`config.mk`:
```
export PLATFORM = ihp-sg13g2
export DESIGN_NAME = uart_rx
export DESIGN_NICKNAME = d
export VERILOG_FILES = /design/src/rtl/uart_rx.sv
export SDC_FILE = /design/constraint.sdc
export NUM_CORES = 1
export LEC_CHECK = 0
export ABC_AREA = 0
export BUFFER_PORTS_ARGS = -buffer_cell sg13g2_buf_2
export CAP_MARGIN = 20
export CORE_MARGIN = 25
export CORE_UTILIZATION = 55
export CTS_BUF_LIST = sg13g2_buf_4 sg13g2_buf_8 sg13g2_buf_16
export CTS_CLUSTER_SIZE = 8
export DETAILED_ROUTE_END_ITERATION = 8
export PLACE_DENSITY = 0.76
export SYNTH_ARGS = -nofsm -noshare
export SYNTH_HDL_FRONTEND = slang
export SYNTH_SLANG_ARGS = --single-unit
```
`constraint.sdc`:
```
create_clock -name clk -period 1.6 [get_ports clk]
set_input_delay 0.16 -clock clk [delete_from_list [all_inputs] [get_ports clk]]
set_output_delay 0.16 -clock clk [all_outputs]
set_load 0.005 [all_outputs]
```
`src/rtl/uart_rx.sv`:
```
// 16x-oversampling UART receiver: start bit, DBIT data bits LSB first, stop bit.
// Samples the centre of each bit using the baud generator's s_tick strobe; reports each frame with a one-clk done pulse.
module uart_rx #(
    parameter int DBIT    = 8,
    parameter int SB_TICK = 16
) (
    input  logic            clk,
    input  logic            reset_n,
    input  logic            rx,
    input  logic            s_tick,
    output logic [DBIT-1:0] dout,
    output logic            rx_done_tick,
    output logic            frame_err
);

    typedef enum logic [1:0] {IDLE, START, DATA, STOP} state_t;

    localparam logic [4:0] MID_START = 5'd7;
    localparam logic [4:0] MID_BIT   = 5'd15;
    localparam logic [4:0] STOP_LAST = 5'(SB_TICK - 1);
    localparam logic [2:0] N_LAST    = 3'(DBIT - 1);

    state_t          state, state_next;
    logic [4:0]      s, s_next;
    logic [2:0]      n, n_next;
    logic [DBIT-1:0] b, b_next;
    logic [DBIT-1:0] dout_next;
    logic            frame_err_next;
    logic            done_next;
    logic            rx_meta, rx_s;

    // Synchroniser flops reset to 1 so that reset looks like an idle line.
    always_ff @(posedge clk or negedge reset_n) begin
        if (!reset_n) begin
            rx_meta <= 1'b1;
            rx_s    <= 1'b1;
        end else begin
            // NOTE: non-blocking so each flop samples the pre-edge value of the one before it.
            rx_meta <= rx;
            rx_s    <= rx_meta;
        end
    end

    always_ff @(posedge clk or negedge reset_n) begin
        if (!reset_n) begin
            state        <= IDLE;
            s            <= '0;
            n            <= '0;
            b            <= '0;
            dout         <= '0;
            frame_err    <= 1'b0;
            rx_done_tick <= 1'b0;
        end else begin
            state        <= state_next;
            s            <= s_next;
            n            <= n_next;
            b            <= b_next;
            dout         <= dout_next;
            frame_err    <= frame_err_next;
            rx_done_tick <= done_next;
        end
    end

    always_comb begin
        // NOTE: every output takes a hold/default value first so no path infers a latch.
        state_next     = state;
        s_next         = s;
        n_next         = n;
        b_next         = b;
        dout_next      = dout;
        frame_err_next = frame_err;
        done_next      = 1'b0;

        case (state)
            IDLE: begin
                if (!rx_s) begin
                    state_next = START;
                    s_next     = '0;
                end
            end
            START: begin
                if (s_tick) begin
                    if (s == MID_START) begin
                        // A start bit that is high again at its centre was a glitch.
                        if (!rx_s) begin
                            state_next = DATA;
                            s_next     = '0;
                            n_next     = '0;
                        end else begin
                            state_next = IDLE;
                        end
                    end else begin
                        s_next = s + 5'd1;
                    end
                end
            end
            DATA: begin
                if (s_tick) begin
                    if (s == MID_BIT) begin
                        s_next = '0;
                        b_next = {rx_s, b[DBIT-1:1]};
                        if (n == N_LAST) state_next = STOP;
                        else             n_next     = n + 3'd1;
                    end else begin
                        s_next = s + 5'd1;
                    end
                end
            end
            STOP: begin
                if (s_tick) begin
                    if (s == STOP_LAST) begin
                        state_next     = IDLE;
                        dout_next      = b;
                        frame_err_next = ~rx_s;
                        done_next      = 1'b1;
                    end else begin
                        s_next = s + 5'd1;
                    end
                end
            end
            default: state_next = IDLE;
        endcase
    end

endmodule

```
; After elaboration in Yosys (flattened, before gate mapping)
; Index checks and enable logic that the tools add are counted.
[totals]
elab_cells = 64
register_bits = 30
input_bits = 4
out_inout_bits = 10
[classes]
n_mux = 28
bitwise_logic = 1
n_eq_ne = 17
addsub = 2
reduce_logical = 7
[op_table]
columns = op, count
row1 = $mux W5, 7
row2 = $ne A2 B2 Y1 const B, 11
row3 = $pmux W5 S4, 1
row4 = $mux W2, 9
row5 = $mux W3, 6
row6 = $pmux W2 S4, 1
row7 = $reduce_and A8 Y1, 1
row8 = $reduce_and A7 Y1, 1
row9 = $pmux W3 S2, 1
row10 = $reduce_and A3 Y1, 2
row11 = $add A5 B1 Y5 const B, 1
row12 = $eq A5 B3 Y1 const B, 1
row13 = $eq A5 B4 Y1 const B, 1
row14 = $eq A2 B2 Y1 const B, 2
row15 = $reduce_and A4 Y1, 1
row16 = $add A3 B1 Y3 const B, 1
row17 = $eq A3 B3 Y1 const B, 1
row18 = $mux W1, 3
row19 = $eq A2 B1 Y1 const B, 1
row20 = $logic_not A2 Y1, 1
row21 = $reduce_bool A2 Y1, 1
row22 = $not A1 Y1, 1

; Depth between registers and ports, before layout
; Gate-level depths: netlist of the first run.
[depth]
depth_word = 5
ltp_mapped = 5

; Worst setup path before layout of the first run
; OpenSTA, ideal clock, no wires.
[synth_timing]
path_kind = reg2reg
from = register s[2]
to = register frame_err
path_stages_with_launch = 5
period_less_slack_ps = 987
n_path_buf = 1
path_slack_ps = 613
required_time_ps = 1478
arrival_ps = 865
cell_sequence = dfrbpq_1 > nand4_1 > nor3_2 > buf_8 > mux2_1
[synth_between]
elab_chain_cells = 2
[synth_lines]
columns = item, line
row1 = from (decl), 24  ; logic [4:0] s, s_next;
row2 = from (signal assigned), 55  ; s <= s_next;
row3 = $eq A5 B4 Y1, 111  ; if (s == STOP_LAST) begin
row4 = $reduce_and A3 Y1 (no line), n/a
row5 = to (signal assigned), 59  ; frame_err <= frame_err_next;
row6 = to (decl), 13  ; output logic frame_err
; No other way between the ends.
; A chain may end at the register's enable or synchronous reset.

; Worst setup path after layout of the first run
[layout_timing]
from = register s[2]
to = register dout[5]
[layout_between]
elab_chain_cells = 2
[layout_lines]
columns = item, line
row1 = $eq A5 B4 Y1, 111
row2 = $reduce_and A3 Y1 (no line), n/a
row3 = to (signal assigned), 58  ; dout <= dout_next;
row4 = to (decl), 11  ; output logic [DBIT-1:0] dout,
; No other way between the ends.

==> flow_summary_export.csv, run 1 <==
group,metric,value,unit
status,status,"completed",
die,initial_core_util,59.4,%
die,tap_cells,0,
pwr,ir_drop,7.11,mV
synthesis,yosysSeqAreaShare,56.8,%
timing,fanout_violations,0,
detailed_routing,vias,1025,
setup_path,crit_chain,"nand4_1 > nor3_2 > buf_1 > mux2_1",
synthesis,yosysWarnings,1,
place,port_buffers,13,
setup_path,crit_start,"s[2]$_DFFE_PN0P_",
die,core,0.00435,mm2
clock_tree,clockRootBuffer,"buf_4",
finish,diodes,0,
synthesis,synthFlopType,"dfrbpq_1",
clock_tree,cts_buffer_depth,2,
timing,drv_slew,0,
detailed_routing,drcViolationCount,0,
global_routing,grt_pass1_wl,6380,um
clock_tree,cts_tree,"built",
pwr,p_total,0.00199,W
setup_path,reg2reg_depth,4,
min_path,min_path_type,"input pin to register",
setup_path,worstPathArrival,1.40,ns
synthesis,synth.net_count,134,
clock_tree,hold_buffers,0,
setup_path,crit_fanout,8,
timing,max_freq,766,MHz
clock_tree,clk_latency,0.21,ns
clock_tree,cts_made_buffers,9,
timing,setup_viol,0,
timing,worst_slew_pin_slew,0.323,ns
place,dpl_cell_area,0.00271,mm2
detailed_routing,drtIter0Drc,78,
timing,tns,0,ns
finish,multi_input_area,0.00102,mm2
setup_path,r2r_slack,0.29,ns
die,dieArea,0.0141,mm2
global_routing,grt_max_degree,9,
finish,area.growth.synth_to_final,10.3,%
global_routing,first_global_vias,1086,
pwr,power.density,699,mW/mm2
clock_tree,cts_setup_buffers,0,
synthesis,ys_seq_elements,30,
finish,layout_commonest_cell,"dfrbpq_1",
finish,layout_common_cells,"dfrbpq_1 (30), mux2_1 (17), buf_2 (14)",
finish,utilization,65.6,%
die,rows,17,
place,routabilityCongestion,0.488,
setup_path,worst-setup-path-type,"register to register",
finish,fillerInstances,208,
die,die_w,119,um
job,maxCapViolCount,0,
setup_path,crit_path_start_kind,"register",
synthesis,synth_top_area_share,56.8,%
timing,slew-limit-headroom,87.1,%
synthesis,ys_types,26,
global_routing,grt_overflow_total,0,
finish,final_layout_size_suffix_gt1_share,15.8,%
timing,min_period,1.31,ns
clock_tree,cts_resized,0,
detailed_routing,dr.pass1.iters,4,
clock_tree,path_clk_slew,0.04,ns
finish,fin_area,0.00285,mm2
synthesis,yosysTopAreaCell,"dfrbpq_1",
min_path,hold_start,"rx",
min_path,worstHoldEndpoint,"rx_meta$_DFF_PN1_",
setup_path,worst_path_max_delay_cell,"nand4_1",
synthesis,synth.avg_cell_area,19.9,um2
clock_tree,cts_sinks,30,
setup_path,end_kind,"register",
timing,fin_crit_sh,81.6,%
detailed_routing,wl,3870,um
setup_path,worstPathRequired,1.69,ns
detailed_routing,viasPerCell,6.49,
setup_path,rr_startpoint,"s[2]$_DFFE_PN0P_",
global_routing,grt_usage,4.20,%
timing,rsz0062_at_grt,"no",
timing,finalHoldViolations,0,
finish,seq_area,0.00147,mm2
die,die_h,119,um
setup_path,r2r-end,"dout[5]$_DFFE_PN0P_",
global_routing,antenna_found_initial,0,
setup_path,critPathMaxStageDelay,0.32,ns
finish,nets,162,
synthesis,synthesis.area,0.00259,mm2
die,io_pins,14,
clock_tree,h-tree-depth,3,
synthesis,synthCells,130,
detailed_routing,wire_per_inst,24.5,um
place,post-dp-hpwl,2930,um
synthesis,synth_area_leaders,"dfrbpq_1 (57%), mux2_1 (12%), a21oi_1 (4.6%)",
timing,clock_skew,0.00504,ns
detailed_routing,final_antenna_net_count,0,
min_path,whs_path_depth,2,
pwr,p_leak,108,nW
Yosys cell counts (3+ instances only):
master	instances
nand3_1	3
nand4_1	4
nor2b_1	4
nor2_1	3
buf_1	4
a21oi_1	13
nand2_1	6
a221oi_1	3
inv_1	6
o21ai_1	8
mux2_1	17
nand2b_1	6
and4_1	3
dfrbpq_1	30
nor3_1	5
state kept, by name (all words and copies together) (netlist names):
register and cells:
b 8, dout 8, frame_err 1, n 3, rx_done_tick 1, rx_meta 1
rx_s 1, s 5, state 2
cell families (layout without fill, tap and decap cells):
family                 count (synthesis)  after routing  share of synthesized area [%]
AND/OR/NAND/NOR                       43             43                           16.5
flip-flops                            30             30                           56.8
AO/OA/AOI/OAI                         28             28                           10.9
multiplexers                          17             17                           11.9
buffers and inverters                 12             40                           3.86
worst max-delay path by stage:
stage	slack, ns	to	cells after the start
finish	0.29	dout[5]$_DFFE_PN0P_	4
global route	0.18	dout[5]$_DFFE_PN0P_	4
CTS	0.31	dout[6]$_DFFE_PN0P_	4
detailed placement	0.31	dout[5]$_DFFE_PN0P_	5
global placement	0.37	dout[0]$_DFFE_PN0P_	5
floorplan	0.61	frame_err$_DFFE_PN0P_	4
report_power, final:
group	switching (W)	internal, W
sequential	0.0000984	0.00117
combinational	0.000197	0.000153
clock	0.000172	0.000209
cell type report:
type                       instances  share of cell area, %
clock inverter                     2                  0.382
timing repair buffer              23                   6.74
inverter                           6                   1.15
sequential                        30                   51.5
clock buffer                       9                   4.58
multi-input combinational         88                   35.6
worst max-delay path: cells and delay by family (launching register included):
kind | cells | cell delay, ns
flip-flops | 1 | 0.24
buffers and inverters | 1 | 0.24
multiplexers | 1 | 0.21
AND/OR/NAND/NOR | 2 | 0.50
routing by layer:
layer	vias to the layer above	routed length (um)	GRT usage, %
Metal3	2	1710	6.35
Metal4	0	12	0
Metal5	-	0	0
Metal1	550	-	-
Metal2	473	2140	11.0
stage by stage:
stage | cells | hold slack [ns] | setup WS (ns)
after global routing | 158 | 0.0361 | 0.183
after floorplan | 130 | 0.184 | 0.613
after global placement | 147 | 0.184 | 0.372
after detailed placement | 147 | 0.186 | 0.306
final | 158 | 0.0527 | 0.295
after CTS | 158 | 0.0454 | 0.309
(Power assumes the default switching activity.)
==> inputs of run 2 (changes only) <==
ABC_AREA = 1   (was 0)
clock period = 1.3 ns   (was 1.6 ns; I/O delays follow)
==> run 2 against run 1 <==
Compared with the run above:
- wire length grew 8.3%
- die area grew 1.3%
- final cell count grew 32%
- via count grew 18%
- maximum frequency grew 7.9%
- sequential share of layout area shrank 1.4 points
- worst setup slack lost 0.20 ns
- core utilization grew 0.89 points
- register-to-register slack lost 0.20 ns
- sequential power grew 13%
- largest power group unchanged
- critical endpoint is now b[4]$_DFFE_PN0P_
- first-iteration DRC count grew 54%
- hold slack lost 0.022 ns
==> flow_summary_export.csv, run 2 <==
group,metric,value,unit
finish,top_regs,"b (8), dout (8), s (5)",
detailed_routing,drcViolationCount,0,
place,dpl_cell_area,0.00278,mm2
global_routing,grt_usage,4.55,%
clock_tree,path_clk_slew,0.03,ns
place,routabilityCongestion,0.486,
finish,layout_common_cells,"nand2_1 (64), dfrbpq_1 (30), inv_1 (24)",
finish,fillerInstances,232,
clock_tree,cts_sinks,30,
synthesis,synth.avg_cell_area,14.9,um2
finish,diodes,0,
timing,max_freq,827,MHz
finish,final_layout_size_suffix_gt1_share,12.9,%
finish,utilization,66.5,%
timing,finalHoldViolations,0,
clock_tree,clockRootBuffer,"buf_4",
synthesis,synth.net_count,182,
finish,area.growth.synth_to_final,10.8,%
detailed_routing,dr.pass1.iters,4,
timing,min_period,1.21,ns
clock_tree,clk_latency,0.21,ns
timing,setup_viol,0,
setup_path,worstPathArrival,1.28,ns
finish,fin_cells,209,
die,die_h,119,um
job,maxCapViolCount,0,
finish,layout_commonest_cell,"nand2_1",
detailed_routing,vias,1210,
global_routing,grt_overflow_total,0,
timing,fanout_violations,0,
finish,nets,213,
pwr,ir_drop,10.8,mV
timing,worst_slew_pin_slew,0.247,ns
detailed_routing,final_antenna_net_count,0,
setup_path,worstPathRequired,1.37,ns
synthesis,synth_most_common_cell,"nand2_1",
global_routing,first_global_vias,1243,
timing,fin_crit_sh,93.1,%
detailed_routing,wire_per_inst,20.0,um
min_path,min_path_type,"input pin to register",
synthesis,synth_top_area_share,55.6,%
detailed_routing,wl,4190,um
synthesis,synthCells,178,
global_routing,grt_max_degree,9,
synthesis,ys_types,17,
clock_tree,hold_buffers,0,
pwr,p_leak,105,nW
finish,fin_area,0.00293,mm2
timing,clock_skew,0.00649,ns
timing,slew-limit-headroom,90.1,%
die,dieArea,0.0142,mm2
global_routing,grt_pass1_wl,7100,um
synthesis,synthesis.area,0.00265,mm2
synthesis,yosysWarnings,1,
die,rows,17,
setup_path,crit_fanout,8,
detailed_routing,viasPerCell,5.79,
timing,drv_slew,0,
die,tap_cells,0,
synthesis,yosysTopAreaCell,"dfrbpq_1",
synthesis,ys_seq_elements,30,
clock_tree,cts_tree,"built",
die,initial_core_util,60.0,%
clock_tree,cts_buffer_depth,2,
status,status,"completed",
detailed_routing,drtIter0Drc,120,
die,die_w,119,um
setup_path,crit_path_start_kind,"register",
synthesis,synthFlopType,"dfrbpq_1",
synthesis,synth_area_leaders,"dfrbpq_1 (56%), nand2_1 (18%), o21ai_1 (7.2%)",
pwr,power.density,784,mW/mm2
place,placed_cells_incl_taps,197,
setup_path,worst-setup-path-type,"register to register",
clock_tree,h-tree-depth,3,
global_routing,antenna_found_initial,0,
synthesis,yosysSeqAreaShare,55.6,%
place,port_buffers,13,
synthesis,synthTopCellsByCount,"nand2_1 (64), dfrbpq_1 (30), inv_1 (22)",
clock_tree,cts_made_buffers,9,
place,post-dp-hpwl,3280,um
die,core,0.00441,mm2
die,io_pins,14,
setup_path,end_kind,"register",
-- run 2: what timing repair did --
item                                    4_1_cts  5_1_grt
endpoints found under the setup margin        0        5
setup buffers                                 0        1
hold endpoints to repair                      0        0
resized for setup                             0        0
-- run 2: cell type report --
| cell class | instances | area, um2 | share of cell area, % |
|---|---|---|---|
| inverter | 22 | 120 | 4.08 |
| sequential | 30 | 1470 | 50.1 |
| clock buffer | 9 | 131 | 4.46 |
| clock inverter | 2 | 10.9 | 0.371 |
| timing repair buffer | 23 | 198 | 6.75 |
| multi-input combinational | 123 | 1000 | 34.2 |
-- run 2: final timing paths --
check / startpoint / endpoint / slack (ns) / depth (start not counted)
min reg2reg: rx_meta$_DFF_PN1_ / rx_s$_DFF_PN1_ / 0.19 / 0
min: rx / rx_meta$_DFF_PN1_ / 0.03 / 2
max reg2reg: s[0]$_DFFE_PN0P_ / b[4]$_DFFE_PN0P_ / 0.09 / 7
max in group asynchronous: reset_n / s[1]$_DFFE_PN0P_ / 0.86 / 2
max: s[0]$_DFFE_PN0P_ / b[4]$_DFFE_PN0P_ / 0.09 / 7
min in group asynchronous: reset_n / dout[5]$_DFFE_PN0P_ / 0.15 / 1
-- run 2: stage by stage --
stage / power [W] / setup slack, ns / hold WS (ns) / setup TNS [ns]
after floorplan: 0.00174 / 0.278 / 0.181 / 0
after global placement: 0.00182 / 0.135 / 0.185 / 0
after detailed placement: 0.00184 / 0.105 / 0.190 / 0
after CTS: 0.00231 / 0.0877 / 0.0216 / 0
after global routing: 0.00243 / -0.0182 / 0.0132 / -0.0478
final: 0.00230 / 0.0902 / 0.0307 / 0
-- run 2: cell families (layout without fill, tap and decap cells) --
logic type      after synthesis  count (layout)  share of synthesized area [%]
buf+inv                      25              56                           6.52
compound gates               24              24                           8.23
xor+xnor                      1               1                          0.549
simple gates                 98              98                           29.1
flops                        30              30                           55.6
-- run 2: power by group --
group          switching, W  internal [W]
registers         0.0000595       0.00136
clock network      0.000210      0.000257
logic              0.000264      0.000146
-- run 2: layer usage --
metal   routed length [um]  GRT usage [%]
Metal2                2260           11.6
Metal3                1800           7.01
Metal4                 120         0.0992
Metal5                   0              0
-- run 2: worst max-delay path, cell delays in order (launching register included) --
cell and delay, ns:
dfrbpq_1 0.22, nand2_2 0.09, nor2b_2 0.07, nand3_1 0.13, buf_4 0.12, nand3b_1 0.14, buf_1 0.17, o21ai_1 0.12
==> inputs of run 3 (changes only) <==
clock period = 1.5 ns   (was 1.3 ns; I/O delays follow)
==> run 3 against run 2 <==
Compared with the run above:
- via count fell by 2.8%
- non-clock buffer count fell by 2
- critical path depth fell by 1
- count of clock-buffer cells in the layout did not move
- cell area fell by 0.74%
- first-iteration DRC count rose by 13%
- maximum frequency fell by 5.4%
- largest power group unchanged
==> flow_summary_export.csv, run 3 (synthesis results as in run 2) <==
group,metric,value,unit
detailed_routing,wl,4060,um
finish,final_layout_size_suffix_gt1_share,12.6,%
status,status,"completed",
die,initial_core_util,60.0,%
setup_path,crit_path_start_kind,"register",
job,maxCapViolCount,0,
finish,fillerInstances,224,
detailed_routing,drtIter0Drc,135,
die,core,0.00441,mm2
pwr,p_int,0.00153,W
timing,fanout_violations,0,
timing,tns,0,ns
finish,diodes,0,
timing,rsz0062_at_grt,"no",
pwr,p_leak,107,nW
die,rows,17,
timing,min_period,1.28,ns
timing,max_freq,782,MHz
clock_tree,cts_made_buffers,9,
global_routing,grt_usage,4.44,%
pwr,p_total,0.00199,W
pwr,seqPwrFrac,61.8,%
min_path,min_path_type,"input pin to register",
die,io_pins,14,
setup_path,worstPathArrival,1.35,ns
global_routing,grt_overflow_total,0,
detailed_routing,vias,1176,
global_routing,antenna_found_initial,0,
timing,finalHoldViolations,0,
detailed_routing,wire_per_inst,19.6,um
place,port_buffers,13,
timing,setup_viol,0,
timing,slew-limit-headroom,91.2,%
setup_path,crit_fanout,8,
clock_tree,hold_buffers,0,
pwr,p_sw,0.000461,W
pwr,clock_power_share,20.0,%
clock_tree,cts_sinks,30,
die,tap_cells,0,
pwr,combPwrFrac,18.2,%
detailed_routing,dr.pass1.iters,4,
pwr,switching_share,23.2,%
clock_tree,cts_buffer_depth,2,
detailed_routing,final_antenna_net_count,0,
global_routing,grt_pass1_wl,6980,um
clock_tree,h-tree-depth,3,
die,die_h,119,um
global_routing,first_global_vias,1213,
finish,top_regs,"b (8), dout (8), s (5)",
timing,fin_crit_sh,85.2,%
timing,worst_slew_pin_slew,0.221,ns
pwr,power.density,684,mW/mm2
place,post-dp-hpwl,3290,um
pwr,ir_drop,16.9,mV
setup_path,worstPathRequired,1.57,ns
finish,layout_common_cells,"nand2_1 (64), dfrbpq_1 (30), inv_1 (24)",
detailed_routing,viasPerCell,5.68,
timing,drv_slew,0,
clock_tree,clockRootBuffer,"buf_4",
finish,area.growth.synth_to_final,10.0,%
die,dieArea,0.0142,mm2
setup_path,worst-setup-path-type,"register to register",
place,routabilityCongestion,0.487,
finish,nets,211,
clock_tree,cts_setup_buffers,0,
timing,clock_skew,0.00284,ns
setup_path,end_kind,"register",
global_routing,grt_max_degree,9,
finish,layout_commonest_cell,"nand2_1",
clock_tree,path_clk_slew,0.04,ns
detailed_routing,drcViolationCount,0,
clock_tree,clk_latency,0.21,ns
die,die_w,119,um
clock_tree,cts_tree,"built",
clock_tree,cts_resized,0,
## run 3: power by group through the flow
stage | sequential [W] | combinational [W] | clock [W]
6_report | 0.00123 | 0.000363 | 0.000398
5_1_grt | 0.00124 | 0.000418 | 0.000450
4_1_cts | 0.00123 | 0.000360 | 0.000409
3_5_place_dp | 0.00124 | 0.000359 | 0
3_3_place_gp | 0.00124 | 0.000342 | 0
2_1_floorplan | 0.00123 | 0.000275 | 0
## run 3: layout make-up
type,instances,area [um2],share of cell area (%)
Sequential cell,30,1470,50.5
Clock inverter,2,10.9,0.374
Timing Repair Buffer,21,176,6.05
Clock buffer,9,131,4.49
Multi-Input combinational cell,123,1000,34.5
Inverter,22,120,4.11
## run 3: per-layer routing
layer,routed length (um),GRT usage [%]
Metal2,2210,11.1
Metal3,1730,7.09
Metal4,120,0
Metal5,0,0
## run 3: worst paths after layout
path	start	end	slack, ns	depth (start not counted)
max in group asynchronous	reset_n	b[4]$_DFFE_PN0P_	0.92	3
min reg2reg	rx_meta$_DFF_PN1_	rx_s$_DFF_PN1_	0.20	0
max reg2reg	s[0]$_DFFE_PN0P_	b[3]$_DFFE_PN0P_	0.22	6
min in group asynchronous	reset_n	dout[7]$_DFFE_PN0P_	0.20	1
max	s[0]$_DFFE_PN0P_	b[3]$_DFFE_PN0P_	0.22	6
min	rx	rx_meta$_DFF_PN1_	0.05	2
## run 3: worst max-delay path, cell delays in order (launching register included)
cell,delay [ns]
dfrbpq_1,0.22
nand2_2,0.09
nor2b_2,0.06
nand3_1,0.20
nand3b_1,0.26
buf_1,0.19
o21ai_1,0.12
## run 3: metrics by stage
step | worst slack, ns | cell area (um2) | utilization, % | hold WS [ns] | std cells
5_1_grt | 0.0788 | 2910 | 66.0 | 0.0421 | 207
6_report | 0.222 | 2910 | 66.0 | 0.0474 | 207
4_1_cts | 0.220 | 2910 | 66.0 | 0.0395 | 207
2_1_floorplan | 0.478 | 2650 | - | 0.184 | 178
3_5_place_dp | 0.219 | 2770 | 62.8 | 0.188 | 196
3_3_place_gp | 0.334 | 2770 | 62.8 | 0.185 | 196
